===== config.mk =====
export PLATFORM = ihp-sg13g2
export DESIGN_NAME = bcd_to_binary_seq
export DESIGN_NICKNAME = d
export VERILOG_FILES = /design/src/rtl/bcd_to_binary_seq.sv
export SDC_FILE = /design/constraint.sdc
export NUM_CORES = 1
export LEC_CHECK = 0
export ABC_AREA = 1
export BUFFER_PORTS_ARGS = -buffer_cell sg13g2_buf_2
export CAP_MARGIN = 20
export CORE_MARGIN = 20
export CORE_UTILIZATION = 45
export CTS_CLUSTER_SIZE = 7
export DETAILED_ROUTE_END_ITERATION = 7
export HOLD_SLACK_MARGIN = 0.12
export PLACE_DENSITY = 0.65
export SLEW_MARGIN = 10
export SYNTH_ARGS = -nofsm -noshare
export SYNTH_HDL_FRONTEND = slang
export SYNTH_SLANG_ARGS = --single-unit

===== constraint.sdc =====
create_clock -name clk -period 1.6 [get_ports clk]
set_input_delay 0.24 -clock clk [delete_from_list [all_inputs] [get_ports clk]]
set_output_delay 0.24 -clock clk [all_outputs]
set_load 0.02 [all_outputs]

===== src/rtl/bcd_to_binary_seq.sv =====
// Sequential BCD-to-binary converter using reverse double dabble.
// Valid/ready on both sides; one shift/correct iteration per clock.
module bcd_to_binary_seq #(
  parameter int DIGITS = 3,
  parameter int BIN_W  = 10
) (
  input  logic                  clk,
  input  logic                  rst,
  input  logic [4*DIGITS-1:0]   bcd_in,
  input  logic                  in_valid,
  output logic                  in_ready,
  output logic [BIN_W-1:0]      bin_out,
  output logic                  err,
  output logic                  out_valid,
  input  logic                  out_ready
);

  localparam int BW = 4 * DIGITS;
  localparam int SW = BW + BIN_W;
  localparam int CW = $clog2(BIN_W + 1);

  typedef enum logic [1:0] {
    IDLE,
    CONV,
    DONE
  } state_t;

  state_t        state;
  state_t        state_nx;
  logic [SW-1:0] sreg;
  logic [SW-1:0] step;
  logic [CW-1:0] cnt;
  logic          err_flag;
  logic          bad_digit;
  logic          last_iter;

  assign in_ready  = (state == IDLE);
  assign last_iter = (cnt == CW'(BIN_W - 1));

  // Shift, then pull each BCD nibble back from >=8 into base-2 range.
  always_comb begin
    step = sreg >> 1;
    for (int i = 0; i < DIGITS; i++) begin
      if (step[BIN_W+4*i +: 4] >= 4'd8)
        step[BIN_W+4*i +: 4] = step[BIN_W+4*i +: 4] - 4'd3;
    end
  end

  always_comb begin
    bad_digit = 1'b0;
    for (int i = 0; i < DIGITS; i++) begin
      if (bcd_in[4*i +: 4] > 4'd9)
        bad_digit = 1'b1;
    end
  end

  always_ff @(posedge clk) begin
    if (rst) state <= IDLE;
    else     state <= state_nx;
  end

  always_comb begin
    state_nx = state;
    unique case (state)
      IDLE:    if (in_valid)  state_nx = CONV;
      CONV:    if (last_iter) state_nx = DONE;
      DONE:    if (out_ready) state_nx = IDLE;
      default: state_nx = IDLE;
    endcase
  end

  always_ff @(posedge clk) begin
    if (rst) begin
      sreg      <= '0;
      cnt       <= '0;
      err_flag  <= 1'b0;
      bin_out   <= '0;
      err       <= 1'b0;
      out_valid <= 1'b0;
    end else begin
      unique case (state)
        IDLE: begin
          if (in_valid) begin
            sreg     <= {bcd_in, BIN_W'(0)};
            err_flag <= bad_digit;
            cnt      <= '0;
          end
        end
        CONV: begin
          sreg <= step;
          cnt  <= cnt + CW'(1);
          if (last_iter) begin
            out_valid <= 1'b1;
            bin_out   <= err_flag ? '0 : step[BIN_W-1:0];
            err       <= err_flag;
          end
        end
        DONE: begin
          if (out_ready) out_valid <= 1'b0;
        end
        default: ;
      endcase
    end
  end

endmodule


==> run metrics, run 1 <==
# placed instances=296; status=completed; Vias/cell=5.377; max-fanout violation count=0; Die Width=129.8 µm; power consumption=1.971 mW; Clock Latency Late Sink=0.23 ns; Total GRT Usage=0.05372; CP required=1.69 ns; Worst Path Arrival=1.27 ns; Netlist cell types=24; Detailed Route WL=6143 µm; Yosys reg bits=40; Initial Util=0.4673; period utilization=0.7362; clock root cell=buf_4; Top Ports=29; unrepaired setup endpoints after global routing=no; Worst slew margin=0.8694; vias post-DR=1,640; Die Height=129.8 µm; routability cong.=0.5009; Final Skew=0.003703 ns; CTS tree=built; layout cell share with drive strength beyond 1=0.1508; DR iter-0 viols=64; crit-path max FO=8; filler instances=475; Post-CTS Hold Buffers=0; wire per inst=20.14 µm; I/O Buffers=28; CTS buffer count=9; post-route ant nets=0; worst-margin pin slew=0.3274 ns; H-tree levels=3; total global routing overflow=0; dpl hpwl=4771 µm; final instance area=4233 µm²; Gate Count Post-Synth=228; Sink Count=40; maximum VDD drop=3629 µV; site row count=23; f_max=849.0 MHz; Core Area=7762 µm²; sequential area share after synthesis=0.5403; number of global-route vias before repair=1,716; Final Slew Violations=0; min cycle time layout=1.178 ns; Post-DP Area=4102 µm²; # Taps=0; count of TritonRoute iterations in the first routing pass=4; Area Growth Syn to Fin=16.71%; initial antenna violation count=0; CTS clock-pin slew for the worst setup and hold paths=0.04 ns; Longest Clk Path Bufs=2; Residual DRC=0; fin nets=323; final cell count without fillers=305; Critical Path Slowest Stage Cell=dfrbpq_1; type of origin of the critical path=register; Die ar.=16,840 µm²; Max-Cap Viols=0; power per cell area=465.6 nW/µm²; critical path's largest stage delay=0.27 ns; pin count of the biggest net entering global routing=9; Hold/Removal Path Class=input port to register; Crit Path Class=register to register; CP Capture Type=register; Synth Area per Inst=15.91 µm²; first-pass GRT wire length=10,210 µm; Post-CTS Resized=0; worst path cell trace=nand2_2 -> buf_1 -> nand2_2 -> buf_1 -> o21ai_1 -> a21oi_1; Ys Warns=1; Leakage Power=227.1 nW; postcts setup bufs=0; Setup TNS=0 ns; Final Hold Fails=0; Post-Syn Area=3627 µm²; final setup vio count=0; Ant. Diodes=0
## critical path: cells and delay by family, from the launching register on
kind | cells | cell delay, ns
buffers and inverters | 2 | 0.35
flip-flops | 1 | 0.27
AO/OA/AOI/OAI | 2 | 0.18
AND/OR/NAND/NOR | 2 | 0.25
## registers in the layout, summed over array words and instances (netlist names)
name,count
bin_out,10
cnt,4
sreg,21
state,2
out_valid,1
err,1
err_flag,1
## cell families (layout without fill, tap and decap cells)
family                 after synthesis  after routing  synth area share
buffers and inverters               27             65           0.06854
DFF                                 40             40            0.5403
and+or+nand+nor                     94             94            0.2191
AOI/OAI and AO/OA                   66             66            0.1700
other                                1             40          0.002001
## area by class of cell
| type | count | area [µm²] | area share |
|---|---|---|---|
| Multi-Input combinational cell | 160 | 1412 | 0.3335 |
| Tie cell | 40 | 290.3 | 0.06858 |
| Timing Repair Buffer | 42 | 357.4 | 0.08444 |
| Clock buffer | 9 | 130.6 | 0.03086 |
| Sequential cell | 40 | 1960 | 0.4629 |
| Inverter | 14 | 83.46 | 0.01972 |
## metrics by stage
step           worst slack [ns]  hold slack [ns]  utilization
3_3_place_gp             0.4694           0.2881       0.5285
5_1_grt                  0.2688           0.1915       0.5453
2_1_floorplan            0.7743           0.2870            -
4_1_cts                  0.4077           0.2020       0.5453
3_5_place_dp             0.4224           0.2919       0.5285
6_report                 0.4221           0.1981       0.5453
## cell usage after synthesis
master,number,area share
dfrbpq_1,40,0.54
a21oi_1,35,0.088
nand2_1,32,0.064
o21ai_1,21,0.053
nor2_1,19,0.038
nand3_1,13,0.033
inv_1,12,0.018
nor2b_1,12,0.030
a22oi_1,10,0.030
buf_1,4,0.0080
buf_2,4,0.010
nand2_2,4,0.012
buf_8,3,0.020
nand2b_1,3,0.0075
nand4_1,3,0.0090
buf_4,2,0.0080
nor3_1,2,0.0050
nor3_2,2,0.0090
nor4_1,2,0.0060
inv_2,1,0.0020
inv_4,1,0.0030
nand3b_1,1,0.0035
or2_1,1,0.0025
tiehi,1,0.0020
## routing by layer
layer,up-vias,GRT usage,wire length (µm)
Metal1,919,-,-
Metal2,704,0.1365,3297
Metal3,17,0.08501,2788
Metal4,0,0,58
Metal5,-,0,0
## placed cells by master (no fill, tap or decap), types with 4 or more instances in the layout
cell type	instances
a21oi_1	35
a22oi_1	10
buf_1	13
buf_2	29
buf_4	9
dfrbpq_1	40
inv_1	12
nand2_1	32
nand2_2	4
nand3_1	13
nor2_1	19
nor2b_1	12
o21ai_1	21
tiehi	40
## report_power, final
group | switching (mW) | internal (mW)
registers | 0.0236 | 1.39
logic | 0.0873 | 0.0499
clock network | 0.212 | 0.206
## path summary, 6_finish.rpt
kind	start	end	slack, ns	depth (start not counted)
setup / recovery	state[0]	sreg[15]	0.42	6
hold / removal	rst	sreg[17]	0.20	2
setup reg to reg	state[0]	sreg[15]	0.42	6
hold reg to reg	bin_out[1]	bin_out[1]	0.30	2
No activity file was read; power rests on OpenSTA's default activity.
==> run 2, diff against run 1 <==
- PLACE_DENSITY: 0.65 -> 0.68
- clock period: 1.6 -> 1.05 ns (I/O delays scaled with it)
==> run metrics, run 2 (same netlist as run 1, synthesis figures left out) <==
Top cell by count, worst path=buf_1; layout cell share with drive strength beyond 1=0.1614 (+0.01057); Largest register FFs=21 (unchanged); I/O Buffers=28 (unchanged); Sw Pwr=507.1 µW (+57%); Top Ports=29 (unchanged); wire per inst=20.22 µm (+0.40%); power per cell area=696.2 nW/µm² (+50%); Initial Util=0.4673 (unchanged); CTS tree=built; Clk network pwr share=0.212 (about the same); Largest regs=sreg (21), bin_out (10), cnt (4); Die Height=129.8 µm (unchanged); Setup TNS=0 ns (unchanged); Metal4 wire len=123 µm (+110%); initial antenna violation count=0 (unchanged); Final Slew Violations=0 (unchanged); type of origin of the critical path=register; final cell count without fillers=316 (+3.6%); WP buf/inv=2 (unchanged); vias post-DR=1,739 (+6.0%); routability cong.=0.5001 (-0.16%); Most flops, register=sreg; Reg power frac=0.709 (-0.009); Critical Path Slowest Stage Cell=o21ai_1; final core area utilization=0.5619 (+0.01660); final setup vio count=0 (unchanged); total global routing overflow=0 (unchanged); count of TritonRoute iterations in the first routing pass=4 (unchanged); share of power burned in combinational logic=0.078 (+0.008); max-fanout violation count=0 (unchanged); critical path's largest stage delay=0.24 ns (-0.03 ns); pin count of the biggest net entering global routing=9 (unchanged); H-tree levels=3 (unchanged); # placed instances=303 (+2.4%); sw frac=0.1670 (+0.003298); site row count=23 (unchanged); Die ar.=16,840 µm² (unchanged); CP delay by family, top=compound AO/OA/AOI/OAI gates; clock root cell=buf_4; status=completed; Metal2 wire length=3301 µm (+0.12%); Core Area=7762 µm² (unchanged); Max-Cap Viols=0 (unchanged); DR iter-0 viols=60 (-6.3%); crit-path max FO=5 (-3); Area Growth Syn to Fin=20.26%; # Taps=0 (unchanged); Worst Path Arrival=1.06 ns (-0.21 ns); post-route ant nets=0 (unchanged); CP Capture Type=register; Crit Path Class=register to register; Residual DRC=0 (unchanged); CTS buffer count=9 (unchanged); period utilization=0.9091 (+0.1729); Die Width=129.8 µm (unchanged); fin nets=334 (+3.4%); Final Skew=0.004573 ns (+0.0008704 ns); Internal=2.529 mW (+53%); routed wl Metal3=2966 µm (+6.4%); f_max=1048 MHz (+23%); number of global-route vias before repair=1,848 (+7.7%); filler instances=464 (-2.3%); Total GRT Usage=0.05491 (+0.001186); Final Hold Fails=0 (unchanged); first-pass GRT wire length=10,540 µm (+3.2%); commonest cells after routing, fill and taps aside=dfrbpq_1, tiehi, a21oi_1; Leakage Power=222.0 nW (-2.3%); Ant. Diodes=0 (unchanged); Clock Latency Late Sink=0.23 ns (about the same); CP required=1.15 ns (-0.54 ns); worst path cell trace=o21ai_1 -> buf_1 -> buf_1 -> nand2_1 -> a21oi_1; Sink Count=40 (unchanged); worst-margin pin slew=0.2540 ns (-0.07342 ns); CTS clock-pin slew for the worst setup and hold paths=0.04 ns (about the same); Hold/Removal Path Class=input port to register; dpl hpwl=4967 µm (+4.1%); unrepaired setup endpoints after global routing=no; Longest Clk Path Bufs=2 (unchanged); Worst slew margin=0.8987 (+0.02928); maximum VDD drop=7095 µV (+96%); Detailed Route WL=6390 µm (+4.0%); Vias/cell=5.503 (+2.3%); min cycle time layout=0.9545 ns (-0.2234 ns)
==> run 2: changes by cell type in the layout (fill, tap and decap cells not counted), sizes merged <==
cell | previous run | this run
dlygate4sd3 | 0 | 1
buf | 51 | 61
==> run 2: what timing repair did <==
item	4_1_cts	5_1_grt
gates resized for setup	0	0
hold buffers	1	0
setup buffers	0	3
endpoints found under the setup margin	0	8
endpoints found under the hold margin	2	0
==> run 2: metrics by stage <==
| stage | total power, mW | setup WS [ns] | hold WS, ns | cell area, µm² |
|---|---|---|---|---|
| floorplan | 2.337 | 0.2243 | 0.2870 | 3910 |
| global placement | 2.403 | 0.02614 | 0.2905 | 4193 |
| detailed placement | 2.407 | 0.009274 | 0.2937 | 4193 |
| CTS | 3.055 | 0.01059 | 0.1298 | 4340 |
| global route | 3.151 | 0.005134 | 0.1223 | 4362 |
| finish | 3.037 | 0.09548 | 0.1405 | 4362 |
==> run 2: path summary, 6_finish.rpt <==
kind	start	cells past startpoint	endpoint	slack (ns)
setup reg to reg	state[0]	5	sreg[13]	0.1
hold / removal	bcd_in[8]	3	sreg[18]	0.14
hold reg to reg	bin_out[1]	2	bin_out[1]	0.30
setup / recovery	state[0]	5	sreg[13]	0.1
==> run 2: final cells by class <==
class	count	area, µm²	area share
clock buffer	9	130.6	0.02995
inverter	14	83.46	0.01913
tie	40	290.3	0.06656
sequential	40	1960	0.4493
multi-input combinational	160	1412	0.3236
timing repair buffer	53	486.3	0.1115
==> run 2: routing by layer <==
metal,GRT usage,part of all wire
Metal2,0.1370,0.52
Metal3,0.08872,0.46
Metal4,0,0.019
Metal5,0,0
==> run 2: tightest hold or removal path, stage by stage <==
cell	delay, ns
buf_2	0.06
a21oi_1	0.06
a21oi_1	0.06
==> run 2: power groups by stage <==
stage          registers, mW  clock network, mW  logic, mW
3_5_place_dp            2.18                  0      0.229
3_3_place_gp            2.18                  0      0.226
6_report                2.15              0.645      0.238
4_1_cts                 2.15              0.669      0.232
5_1_grt                 2.16              0.727      0.268
2_1_floorplan           2.17                  0      0.169
